==> config.mk <==
export PLATFORM = asap7
export DESIGN_NAME = uart_tx_scheduler
export DESIGN_NICKNAME = d
export VERILOG_FILES = /design/src/rtl/uart_tx_scheduler.sv
export SDC_FILE = /design/constraint.sdc
export NUM_CORES = 1
export LEC_CHECK = 0
export BUFFER_PORTS_ARGS = -buffer_cell BUFx4_ASAP7_75t_R
export CAP_MARGIN = 10
export CORE_ASPECT_RATIO = 1.5
export CORE_MARGIN = 1
export CORE_UTILIZATION = 40
export CORNER = TC
export CTS_CLUSTER_DIAMETER = 25
export CTS_CLUSTER_SIZE = 25
export DETAILED_ROUTE_END_ITERATION = 6
export GPL_ROUTABILITY_DRIVEN = 1
export SYNTH_ARGS = -nofsm -noshare
export SYNTH_HDL_FRONTEND = slang
export SYNTH_SLANG_ARGS = --single-unit
==> constraint.sdc <==
# times in ps, capacitances in fF
create_clock -name clk -period 500 [get_ports clk]
set_input_delay 75 -clock clk [delete_from_list [all_inputs] [get_ports clk]]
set_output_delay 75 -clock clk [all_outputs]
set_load 1 [all_outputs]
==> src/rtl/uart_tx_scheduler.sv <==
// Round-robin scheduler that shares one UART TX line between NUM_REQ byte requesters.
// Each grant sends one 8N1-style frame timed by the 16x oversample tick.
module uart_tx_scheduler #(
    parameter int NUM_REQ    = 4,
    parameter int DATA_BITS  = 8,
    parameter int STOP_BITS  = 1,
    parameter int OVERSAMPLE = 16,
    parameter int ID_WIDTH   = $clog2(NUM_REQ)
) (
    input  logic                           clk,
    input  logic                           reset,
    input  logic                           tick,
    output logic                           baud_en,
    input  logic [NUM_REQ-1:0]             req,
    input  logic [NUM_REQ*DATA_BITS-1:0]   data,
    output logic [NUM_REQ-1:0]             ack,
    output logic [ID_WIDTH-1:0]            grant_id,
    output logic                           busy,
    output logic                           tx,
    output logic                           frame_done
);

    localparam int TW = $clog2(OVERSAMPLE);
    localparam int BW = $clog2(DATA_BITS + 1);
    localparam logic [TW-1:0] TICK_LAST = TW'(OVERSAMPLE - 1);
    localparam logic [BW-1:0] DATA_LAST = BW'(DATA_BITS - 1);
    localparam logic [BW-1:0] STOP_LAST = BW'(STOP_BITS - 1);

    typedef enum logic [1:0] {IDLE, START, DATA, STOP} state_t;

    state_t                 state_q, state_d;
    logic [ID_WIDTH-1:0]    ptr_q, ptr_d;
    logic [ID_WIDTH-1:0]    grant_id_q, grant_id_d;
    logic [NUM_REQ-1:0]     ack_q, ack_d;
    logic                   busy_q, busy_d;
    logic                   baud_en_q, baud_en_d;
    logic                   tx_q, tx_d;
    logic                   frame_done_q, frame_done_d;
    logic [DATA_BITS-1:0]   shift_q, shift_d;
    logic [TW-1:0]          tick_cnt_q, tick_cnt_d;
    logic [BW-1:0]          bit_cnt_q, bit_cnt_d;

    logic                   found;
    logic [ID_WIDTH-1:0]    sel;
    logic                   bit_end;

    // First requester at or after the pointer, wrapping.
    always_comb begin
        found = 1'b0;
        sel   = '0;
        for (int i = 0; i < NUM_REQ; i++) begin
            if (!found && req[(int'(ptr_q) + i) % NUM_REQ]) begin
                found = 1'b1;
                sel   = ID_WIDTH'((int'(ptr_q) + i) % NUM_REQ);
            end
        end
    end

    assign bit_end = busy_q && tick && (tick_cnt_q == TICK_LAST);

    always_comb begin
        state_d      = state_q;
        ptr_d        = ptr_q;
        grant_id_d   = grant_id_q;
        ack_d        = '0;
        busy_d       = busy_q;
        baud_en_d    = baud_en_q;
        tx_d         = tx_q;
        frame_done_d = 1'b0;
        shift_d      = shift_q;
        tick_cnt_d   = tick_cnt_q;
        bit_cnt_d    = bit_cnt_q;

        if (busy_q && tick)
            tick_cnt_d = bit_end ? '0 : tick_cnt_q + 1'b1;

        case (state_q)
            IDLE: begin
                if (found) begin
                    shift_d    = data[int'(sel)*DATA_BITS +: DATA_BITS];
                    ack_d      = NUM_REQ'(1) << sel;
                    grant_id_d = sel;
                    ptr_d      = ID_WIDTH'((int'(sel) + 1) % NUM_REQ);
                    busy_d     = 1'b1;
                    baud_en_d  = 1'b1;
                    tx_d       = 1'b0;
                    tick_cnt_d = '0;
                    bit_cnt_d  = '0;
                    state_d    = START;
                end
            end
            START: begin
                if (bit_end) begin
                    tx_d    = shift_q[0];
                    state_d = DATA;
                end
            end
            DATA: begin
                if (bit_end) begin
                    shift_d = shift_q >> 1;
                    if (bit_cnt_q == DATA_LAST) begin
                        bit_cnt_d = '0;
                        tx_d      = 1'b1;
                        state_d   = STOP;
                    end else begin
                        bit_cnt_d = bit_cnt_q + 1'b1;
                        tx_d      = shift_q[1];
                    end
                end
            end
            STOP: begin
                if (bit_end) begin
                    if (bit_cnt_q == STOP_LAST) begin
                        bit_cnt_d    = '0;
                        frame_done_d = 1'b1;
                        busy_d       = 1'b0;
                        baud_en_d    = 1'b0;
                        state_d      = IDLE;
                    end else begin
                        bit_cnt_d = bit_cnt_q + 1'b1;
                    end
                end
            end
            default: state_d = IDLE;
        endcase
    end

    always_ff @(posedge clk) begin
        if (reset) begin
            state_q      <= IDLE;
            ptr_q        <= '0;
            grant_id_q   <= '0;
            ack_q        <= '0;
            busy_q       <= 1'b0;
            baud_en_q    <= 1'b0;
            tx_q         <= 1'b1;
            frame_done_q <= 1'b0;
            shift_q      <= '0;
            tick_cnt_q   <= '0;
            bit_cnt_q    <= '0;
        end else begin
            state_q      <= state_d;
            ptr_q        <= ptr_d;
            grant_id_q   <= grant_id_d;
            ack_q        <= ack_d;
            busy_q       <= busy_d;
            baud_en_q    <= baud_en_d;
            tx_q         <= tx_d;
            frame_done_q <= frame_done_d;
            shift_q      <= shift_d;
            tick_cnt_q   <= tick_cnt_d;
            bit_cnt_q    <= bit_cnt_d;
        end
    end

    assign baud_en    = baud_en_q;
    assign ack        = ack_q;
    assign grant_id   = grant_id_q;
    assign busy       = busy_q;
    assign tx         = tx_q;
    assign frame_done = frame_done_q;

endmodule

==> summary.txt, run 1 <==
Routing
  – Initial drt markers: 25
  – Wirelength per Cell: 1.60 um
  – M4 WL: 45 um
  – DR vias/cell: 6.07
  – M3 wire len: 271 um
  – Wire length on M2: 173 um
  – Aggregate routed wire length: 516 um
  – Post-DRT Antenna Nets: 0
  – DRT Pass-1 Iters: 2
  – Vias: 1962
  – DRC viols: 0

Setup path
  – Worst Path Required: 545 ps
  – Worst setup EP type: register
  – CP Class: register to register
  – Worst R2R Setup Slack: 168 ps
  – Critical path arrival: 377 ps
  – CP Max Fanout: 16
  – Crit path launch type: register

Clock network
  – Cts hold-fix bufs: 0
  – CTS Buf Count: 5
  – TritonCTS clock tree: built
  – Number of clock sinks: 29
  – CTS H-tree depth: 2
  – Post_cts resized: 0
  – Latest clock arrival within the worst-skew pair: 51 ps
  – Root buffer cell: BUFx2
  – Setup bufs post-CTS: 0
  – Max Buffers Root-to-Sink: 2
  – Clock-pin slew on the worst setup and hold paths: 30 ps

Power
  – Leakage power of the design: 27.1 nW
  – Clock power frac: 0.263
  – Switch share: 0.292
  – Internal power: 0.135 mW
  – Logic pwr share: 0.310
  – VDD IR max: 1110 uV
  – NetSw: 0.0556 mW
  – Sequential power share: 0.428
  – Pwr Density: 5830 mW/mm2

Layout
  – Most frequent cells in the layout: BUFx4, DFFHQNx1, AO21x1
  – Nets: 289
  – Final instance area: 32.7 um2
  – Final core occ: 0.515
  – Diode count: 0
  – Commonest non-fill, non-tap cell in the layout: BUFx4
  – Final Non-Filler Cells: 323
  – Share of layout cells above drive strength 1: 0.422
  – Area Growth Syn to Fin: 26.4%

Synthesis
  – Synth Register Bits: 29
  – Syn nets: 245
  – Syn Area/Cell: 0.126 um2
  – Synth cell types: 32
  – Yosys warning count: 1
  – Post-synthesis sequential area ratio: 0.327
  – Post-synth ARST share: 0
  – Ys flop type: DFFHQNx1
  – Synthesized area: 25.9 um2
  – Cell count after synthesis: 206

Floorplanning
  – Initial core utilization: 0.407
  – # IOs: 49
  – Rows: 36
  – Die H: 11.8 um
  – DIE WIDTH: 8.57 um
  – Core Box Area: 63.5 um2
  – Die area: 101 um2

GRT
  – Vias in the first global route: 2007
  – Total gr overflow: 0
  – Global-route usage over all layers: 0.0658
  – First-pass GRT wire length: 861 um
  – Largest net degree at the start of global routing: 23

Timing
  – Min Tclk post-route: 332 ps
  – Pins Over Slew Limit: 0
  – Slew headroom: 0.507
  – Setup tns final: 0 ps
  – Clk_skew: 4.44 ps
  – Final hold viol count: 0
  – RSZ-0062 raised after global routing: no
  – Period utilisation layout: 0.664
  – Worst slew pin tran: 158 ps
  – Final setup vio count: 0
  – Max Fclk: 3010 MHz

Worst hold path
  – Hold Crit Class: input pin to register

Placed design
  – Area post-placement: 31.9 um2
  – Routability congestion estimate: 0.496
  – Detailed Place HPWL: 410 um
  – Dpl cells: 315
  – I/O Buffers: 48

Run
  – Max-cap violations: 0

Run status
  – Run status: complete, no violations
final cells by class:
type	instances	area, um2
inverter	23	1.02
multi-input combinational	143	15.4
fill	366	30.8
tap	72	2.10
clock buffer	8	0.802
sequential	29	8.46
timing repair buffer	48	4.90
through the flow:
stage               hold WS, ps  total power, mW  worst slack (ps)
CTS                        43.0            0.192               168
detailed placement         51.6            0.144               150
global route               41.9            0.197               149
finish                     43.8            0.190               168
floorplan                  49.8            0.130               206
global placement           51.0            0.144               148
worst paths after layout:
kind | from | endpoint | depth (start not counted)
worst min register to register | shift_q[5] | shift_q[5] | 1
worst max register to register | ptr_q[1] | shift_q[2] | 7
worst max-delay path | ptr_q[1] | shift_q[2] | 7
worst min-delay path | reset | bit_cnt_q[1] | 2
power groups by stage:
stage / Combinational [mW] / Clock (mW) / Sequential (mW)
2_1_floorplan: 0.0469 / 0 / 0.0832
3_3_place_gp: 0.0593 / 0 / 0.0844
3_5_place_dp: 0.0594 / 0 / 0.0844
4_1_cts: 0.0595 / 0.0508 / 0.0814
5_1_grt: 0.0622 / 0.0530 / 0.0818
6_report: 0.0589 / 0.0501 / 0.0814
worst max-delay path, cell delays in order, from the launching register on:
cell and delay [ps]:
DFFHQNx1 74, INVx1 26, AO21x1 25, AOI221x1 78, OR2x2 50, OA211x2 38
AOI211x1 18, OAI22x1 15
flip-flops by register name, summed over array words and instances, names as in the netlist:
| name | count |
|---|---|
| shift_q | 8 |
| baud_en | 1 |
| ptr_q | 2 |
| tick_cnt_q | 4 |
| state_q | 2 |
| ack | 4 |
| grant_id | 2 |
| bit_cnt_q | 4 |
| frame_done | 1 |
| tx | 1 |
cell usage after synthesis, drive strengths merged (4+ instances only):
library cell  number  area, um2
AND2              13       1.14
AND3              14       1.22
AND4               4      0.408
AO21              23       2.01
AOI211             6       1.05
BUF               11      0.977
DFFHQN            29       8.46
INV               23       1.02
NAND2             12       1.05
NOR2               7      0.612
OA21               8      0.816
OA211             13       1.52
OAI21              4      0.467
OAI22              8       1.17
OR2                9      0.962
OR3                5      0.437
routing by layer:
metal  GRT usage  vias up  part of all wire
M1             -      818                 -
M2         0.109     1025              0.34
M3         0.151       94              0.53
M4        0.0318       25             0.087
M5        0.0289        0             0.050
M6             0        0                 0
M7             0        -                 0
kinds of logic (layout without fill, tap and decap cells):
logic type	count (synthesis)	count (layout)	share of synthesized area
compound gates	71	71	0.329
simple gates	70	70	0.255
buf+inv	34	79	0.0772
flops	29	29	0.327
xor+xnor	2	2	0.0124
(Power assumes the default switching activity.)
==> run 2, diff against run 1 <==
==> constraint.sdc (replaced) <==
# times in ps, capacitances in fF
create_clock -name clk -period 331 [get_ports clk]
set_input_delay 49.65 -clock clk [delete_from_list [all_inputs] [get_ports clk]]
set_output_delay 49.65 -clock clk [all_outputs]
set_load 1 [all_outputs]
==> run 2 against run 1 <==
  * Routed wire length shrank 5.8%
  * Sequential cell count stayed put
  * Final area increased by 1.7%
  * Count of clock-buffer cells in the layout shrank 1
  * Largest cell class unchanged
  * Highest routed layer unchanged
==> summary.txt, run 2 (same netlist as run 1, synthesis figures left out) <==
Routing
  – DR vias/cell: 5.85 (-3.8%)
  – Vias: 1935 (-1.4%)
  – Wirelength per Cell: 1.47 um (-8.1%)
  – Post-DRT Antenna Nets: 0 (unchanged)
  – Initial drt markers: 31 (+24%)
  – DRT Pass-1 Iters: 3 (+1)
  – Aggregate routed wire length: 486 um (-5.8%)
  – DRC viols: 0 (unchanged)

GRT
  – Vias in the first global route: 1998 (-0.45%)
  – Global-route usage over all layers: 0.0618 (-0.00401)
  – Total gr overflow: 0 (unchanged)
  – First-pass GRT wire length: 825 um (-4.2%)
  – Largest net degree at the start of global routing: 18 (-22%)

Layout
  – Largest Register: shift_q
  – Diode count: 0 (unchanged)
  – Share of layout cells above drive strength 1: 0.440 (+0.0178)
  – Register area: 8.46 um2 (unchanged)
  – Multi-input gate area: 15.4 um2 (unchanged)
  – Fillcell total: 349 (-4.6%)
  – Area Growth Syn to Fin: 28.5%
  – Commonest non-fill, non-tap cell in the layout: BUFx4
  – Flip-flop count of the largest register after layout: 8 (unchanged)
  – Final Non-Filler Cells: 331 (+2.5%)
  – Nets: 298 (+3.1%)
  – Most frequent cells in the layout: BUFx4, DFFHQNx1, AO21x1

Setup path
  – Worst path max stage delay: 75 ps (-3 ps)
  – Depth of the worst register-to-register path: 7 (unchanged)
  – Capture point of the worst path: shift_q[1]
  – CP Max Fanout: 17 (+1)
  – R2R Path Start: ptr_q[1]
  – Worst path slowest cell: DFFHQNx1
  – Worst R2R Setup Slack: 34 ps (-134 ps)
  – Worst setup EP type: register
  – Worst R2R End: shift_q[1]
  – CP Cell Sequence: AND2x2 > AO21x1 > AO221x2 > BUFx3 > OA211x2 > AOI211x1 > OAI22x1
  – CP Launch Point: ptr_q[1]
  – Critical path arrival: 340 ps (-37 ps)
  – CP Class: register to register
  – Worst Path Required: 374 ps (-172 ps)
  – Crit path launch type: register

Worst hold path
  – Cells on Worst Hold Path: 2 (unchanged)
  – Hold Crit Class: input pin to register

Timing
  – Slew headroom: 0.709 (+0.202)
  – Period utilisation layout: 0.898 (+0.234)
  – Setup tns final: 0 ps (unchanged)
  – Pins Over Slew Limit: 0 (unchanged)
  – Worst slew pin tran: 93.2 ps (-64.6 ps)
  – Final hold viol count: 0 (unchanged)
  – Final setup vio count: 0 (unchanged)
  – RSZ-0062 raised after global routing: no
  – Min Tclk post-route: 297 ps (-34.6 ps)
  – Max Fclk: 3360 MHz (+12%)
  – Clk_skew: 4.24 ps (-0.198 ps)
  – Hold WS: 20.5 ps (-23.3 ps)

Floorplanning
  – Rows: 36 (unchanged)
  – # IOs: 49 (unchanged)
  – Die H: 11.8 um (unchanged)
  – Core Box Area: 63.5 um2 (unchanged)
  – Initial core utilization: 0.407 (unchanged)
  – DIE WIDTH: 8.57 um (unchanged)
  – Die area: 101 um2 (unchanged)

Power
  – Total power: 0.273 mW (+43%)
  – Pwr Density: 8220 mW/mm2 (+41%)
  – Leakage power of the design: 27.9 nW (+2.9%)
  – VDD IR max: 1450 uV (+31%)

Placed design
  – Routability congestion estimate: 0.498 (+0.48%)
  – I/O Buffers: 48 (unchanged)
  – Detailed Place HPWL: 398 um (-2.8%)
  – Dpl cells: 324 (+2.9%)

Clock network
  – Root buffer cell: BUFx2
  – Latest clock arrival within the worst-skew pair: 49 ps (about the same)
  – CTS Buf Count: 5 (unchanged)
  – Post_cts resized: 0 (unchanged)
  – Cts hold-fix bufs: 0 (unchanged)
  – Max Buffers Root-to-Sink: 2 (unchanged)
  – Number of clock sinks: 29 (unchanged)
  – TritonCTS clock tree: built
  – Clock-pin slew on the worst setup and hold paths: 28 ps (-2 ps)
  – Setup bufs post-CTS: 0 (unchanged)
  – CTS H-tree depth: 2 (unchanged)

Run status
  – Run status: complete, no violations

Run
  – Max-cap violations: 0 (unchanged)
[run 2: cell count changes in the layout (fill, tap and decap cells not counted)]
cell	before	now
BUFx10	1	0
BUFx3	0	9
BUFx4f	2	1
BUFx2	5	6
[run 2: layout make-up]
class | instances | area share
Multi-Input combinational cell | 143 | 0.464
Sequential cell | 29 | 0.254
Clock buffer | 7 | 0.0167
Timing Repair Buffer | 57 | 0.171
Inverter | 23 | 0.0307
Tap cell | 72 | 0.0632
[run 2: through the flow]
stage / setup slack, ps / utilization / cell area, um2
3_5_place_dp: 31.3 / 0.514 / 32.7
4_1_cts: 34.4 / 0.523 / 33.2
6_report: 33.7 / 0.523 / 33.2
5_1_grt: 21.8 / 0.523 / 33.2
2_1_floorplan: 48.1 / - / 25.9
3_3_place_gp: 32.2 / 0.514 / 32.7
[run 2: power breakdown]
group          total (mW)  switching (mW)  internal [mW]  leakage [nW]
clock network      0.0576          0.0338         0.0238         0.546
registers           0.122         0.00680          0.116          6.47
logic              0.0931          0.0404         0.0526          20.9
total               0.273          0.0810          0.192          27.9
[run 2: per-layer routing]
metal,global-route usage,vias to the layer above,wire length (um)
M2,0.109,993,170
M6,0,0,0
M1,-,835,-
M4,0.0262,25,39
M5,0.0276,0,25
M7,0,-,0
M3,0.138,82,251
[run 2: how the worst min path moves through the flow]
stage	to	start	slack [ps]
floorplan	shift_q[4]	shift_q[4]	50
global placement	shift_q[6]	shift_q[6]	52
detailed placement	shift_q[6]	shift_q[6]	51
CTS	grant_id[0]	reset	21
global route	grant_id[0]	reset	19
finish	grant_id[0]	reset	20
[run 2: worst max-delay path, delay by kind of cell, from the launching register on]
| family | cells | cell delay (ps) |
|---|---|---|
| AO/OA/AOI/OAI | 5 | 144 |
| flip-flops | 1 | 75 |
| buffers and inverters | 1 | 36 |
| AND/OR/NAND/NOR | 1 | 33 |
==> run 3, diff against run 2 <==
--- a/config.mk
+++ b/config.mk
@@ -5,6 +5,7 @@
 export SDC_FILE = /design/constraint.sdc
 export NUM_CORES = 1
 export LEC_CHECK = 0
+export ABC_AREA = 1
 export BUFFER_PORTS_ARGS = -buffer_cell BUFx4_ASAP7_75t_R
 export CAP_MARGIN = 10
 export CORE_ASPECT_RATIO = 1.5
==> run 3 against run 2 <==
  * Critical path depth up 7
  * Sequential share of layout area is 5.3 points lower
  * Die area increased by 23%
  * Largest power group is now combinational cells
  * Critical path type unchanged
  * Global-route usage increased by 0.24 points
  * Cell count increased by 31%
  * Via count grew 24%
==> summary.txt, run 3 <==
Run status
  – Run status: complete, no violations

Setup path
  – Worst path max stage delay: 55 ps (-19 ps)
  – Worst path slowest cell: DFFHQNx1
  – Critical path arrival: 362 ps (+22 ps)
  – Worst path bufs/invs: 3 (+2)
  – Kind of cell adding the most delay to the critical path: simple AND/OR/NAND/NOR gates
  – Worst Path Required: 371 ps (-2 ps)
  – Crit path launch type: register
  – CP Max Fanout: 10 (-7)
  – CP Cell Sequence: BUFx6f > INVx6 > NOR2x2 > NOR2x1 > NOR2x1 > NOR2x1 > NAND2x1 > NOR2x2 > NOR2x2 > BUFx6f > NAND2x1 > AOI21x1 > OAI21x1 > AOI21x1
  – Worst setup EP type: register
  – CP Class: register to register

Placed design
  – Detailed Place HPWL: 510 um (+28%)
  – Routability congestion estimate: 0.538 (+7.9%)
  – I/O Buffers: 48 (unchanged)
  – Area post-placement: 41.0 um2 (+25%)
  – Dpl cells: 426 (+31%)

Synthesis
  – Ys flop type: DFFHQNx1
  – Synth Register Bits: 29 (unchanged)
  – Syn nets: 332 (+36%)
  – Post-synthesis sequential area ratio: 0.254 (-0.0731)
  – Syn Area/Cell: 0.114 um2 (-9.4%)
  – Post-synth top area share: 0.254 (-0.0731)
  – Synthesized area: 33.3 um2 (+29%)
  – Synth cell types: 31 (-3.1%)
  – Count leader, synth: NAND2x1
  – Largest cells by area after synthesis: DFFHQNx1, OAI21x1, NAND2x1, AOI21x1, NOR2x1
  – Cell count after synthesis: 293 (+42%)
  – Post-synth ARST share: 0 (unchanged)
  – Yosys warning count: 1 (unchanged)
  – Synth top cells by count: NAND2x1, INVx1, OAI21x1
  – Top cell type by total area after synthesis: DFFHQNx1

Clock network
  – CTS Buf Count: 5 (unchanged)
  – Cts hold-fix bufs: 0 (unchanged)
  – Root buffer cell: BUFx4
  – CTS H-tree depth: 2 (unchanged)
  – Max Buffers Root-to-Sink: 2 (unchanged)
  – Number of clock sinks: 29 (unchanged)
  – Clock-pin slew on the worst setup and hold paths: 22 ps (-6 ps)
  – Latest clock arrival within the worst-skew pair: 55 ps (+6 ps)
  – TritonCTS clock tree: built

Timing
  – Hold WS: 27.7 ps (+7.24 ps)
  – Worst slew pin tran: 70.4 ps (-22.8 ps)
  – Slew headroom: 0.780 (+0.0713)
  – Final setup vio count: 0 (unchanged)
  – Pins Over Slew Limit: 0 (unchanged)
  – Setup tns final: 0 ps (unchanged)
  – Final hold viol count: 0 (unchanged)
  – Period utilisation layout: 0.971 (+0.0725)
  – Clk_skew: 4.83 ps (+0.590 ps)
  – RSZ-0062 raised after global routing: yes
  – Min Tclk post-route: 321 ps (+24.0 ps)
  – Max Fclk: 3110 MHz (-7.5%)

Routing
  – Wirelength per Cell: 1.40 um (-4.4%)
  – Wire length on M2: 228 um (+34%)
  – Post-DRT Antenna Nets: 0 (unchanged)
  – DRT Pass-1 Iters: 2 (-1)
  – M3 wire len: 315 um (+25%)
  – Aggregate routed wire length: 609 um (+25%)
  – M4 WL: 34 um (-13%)
  – Vias: 2403 (+24%)
  – Initial drt markers: 46 (+48%)
  – DRC viols: 0 (unchanged)
  – DR vias/cell: 5.54 (-5.3%)

Layout
  – Fillcell total: 455 (+30%)
  – Largest Register: shift_q
  – Most frequent cells in the layout: BUFx4, NAND2x1, INVx1
  – Area Growth Syn to Fin: 26.2%
  – Commonest non-fill, non-tap cell in the layout: BUFx4
  – Final instance area: 42.0 um2 (+27%)
  – Final core occ: 0.513 (-0.00992)
  – Share of layout cells above drive strength 1: 0.307 (-0.133)
  – Diode count: 0 (unchanged)
  – Flip-flop count of the largest register after layout: 8 (unchanged)
  – Final Non-Filler Cells: 434 (+31%)
  – Nets: 390 (+31%)

Power
  – Clock power frac: 0.099 (-0.112)
  – Switch share: 0.475 (+0.178)
  – Internal power: 0.472 mW (+150%)
  – Logic pwr share: 0.700 (+0.359)
  – Pwr Density: 21400 mW/mm2 (+160%)
  – Sequential power share: 0.202 (-0.246)
  – VDD IR max: 6860 uV (+370%)
  – NetSw: 0.426 mW (+430%)
  – Leakage power of the design: 35.3 nW (+27%)

GRT
  – First-pass GRT wire length: 1040 um (+26%)
  – Global-route usage over all layers: 0.0643 (+0.00245)
  – Largest net degree at the start of global routing: 17 (-1)
  – Vias in the first global route: 2453 (+23%)
  – Total gr overflow: 0 (unchanged)

Floorplanning
  – Die H: 13.2 um (+11%)
  – # IOs: 49 (unchanged)
  – Die area: 125 um2 (+23%)
  – Core Box Area: 81.9 um2 (+29%)
  – Initial core utilization: 0.407 (-0.000462)
  – DIE WIDTH: 9.45 um (+10%)
  – Rows: 41 (+14%)

Run
  – Max-cap violations: 0 (unchanged)

Worst hold path
  – Hold Crit Class: input pin to register
==> run 3: worst reg2reg max path: cells and delay by family, from the launching register on <==
family,cells,stage delay (ps)
AOI/OAI and AO/OA,3,41
buffers and inverters,3,67
DFF,1,55
and+or+nand+nor,8,145
==> run 3: final timing paths <==
path	startpoint	to	slack, ps	cells after the start
max	ptr_q[0]	shift_q[6]	10	14
min	reset	bit_cnt_q[1]	28	2
max reg2reg	ptr_q[0]	shift_q[6]	10	14
min reg2reg	shift_q[6]	shift_q[5]	63	3
==> run 3: kinds of logic (layout without fill, tap and decap cells) <==
group | count (synthesis) | in the layout | share of synthesized area
simple gates | 115 | 115 | 0.332
compound gates | 88 | 88 | 0.293
buf+inv | 57 | 116 | 0.102
flops | 29 | 29 | 0.254
xor+xnor | 4 | 4 | 0.0197
==> run 3: routing by layer <==
layer  global-route usage  vias to the layer above  part of all wire
M4                 0.0203                       31             0.056
M3                  0.132                       83              0.52
M7                      0                        -                 0
M6                      0                        0                 0
M1                      -                     1055                 -
M2                  0.134                     1234              0.37
M5                 0.0264                        0             0.049
==> run 3: area by class of cell <==
cell class                 count  area (um2)  share of cell area
multi-input combinational    207        21.5               0.512
sequential                    29        8.46               0.201
timing repair buffer          64        6.68               0.159
tap                           82        2.39              0.0569
inverter                      44        2.03              0.0482
clock buffer                   8       0.948              0.0225
==> run 3: metrics by stage <==
stage | power (mW) | worst slack, ps
6_report | 0.898 | 9.70
5_1_grt | 0.941 | -6.66
4_1_cts | 0.905 | 8.73
3_3_place_gp | 0.818 | 10.7
3_5_place_dp | 0.819 | 7.61
2_1_floorplan | 0.708 | 12.2
==> run 3: timing repair <==
item,in CTS,in global routing
resized for setup,0,3
setup buffers,0,0
setup endpoints to repair,0,9
==> run 3: power groups by stage <==
| stage | Sequential, mW | Combinational (mW) | Clock (mW) |
|---|---|---|---|
| after floorplan | 0.183 | 0.525 | 0 |
| after global placement | 0.186 | 0.632 | 0 |
| after detailed placement | 0.186 | 0.633 | 0 |
| after CTS | 0.181 | 0.634 | 0.0896 |
| after global routing | 0.183 | 0.665 | 0.0927 |
| final | 0.181 | 0.629 | 0.0887 |
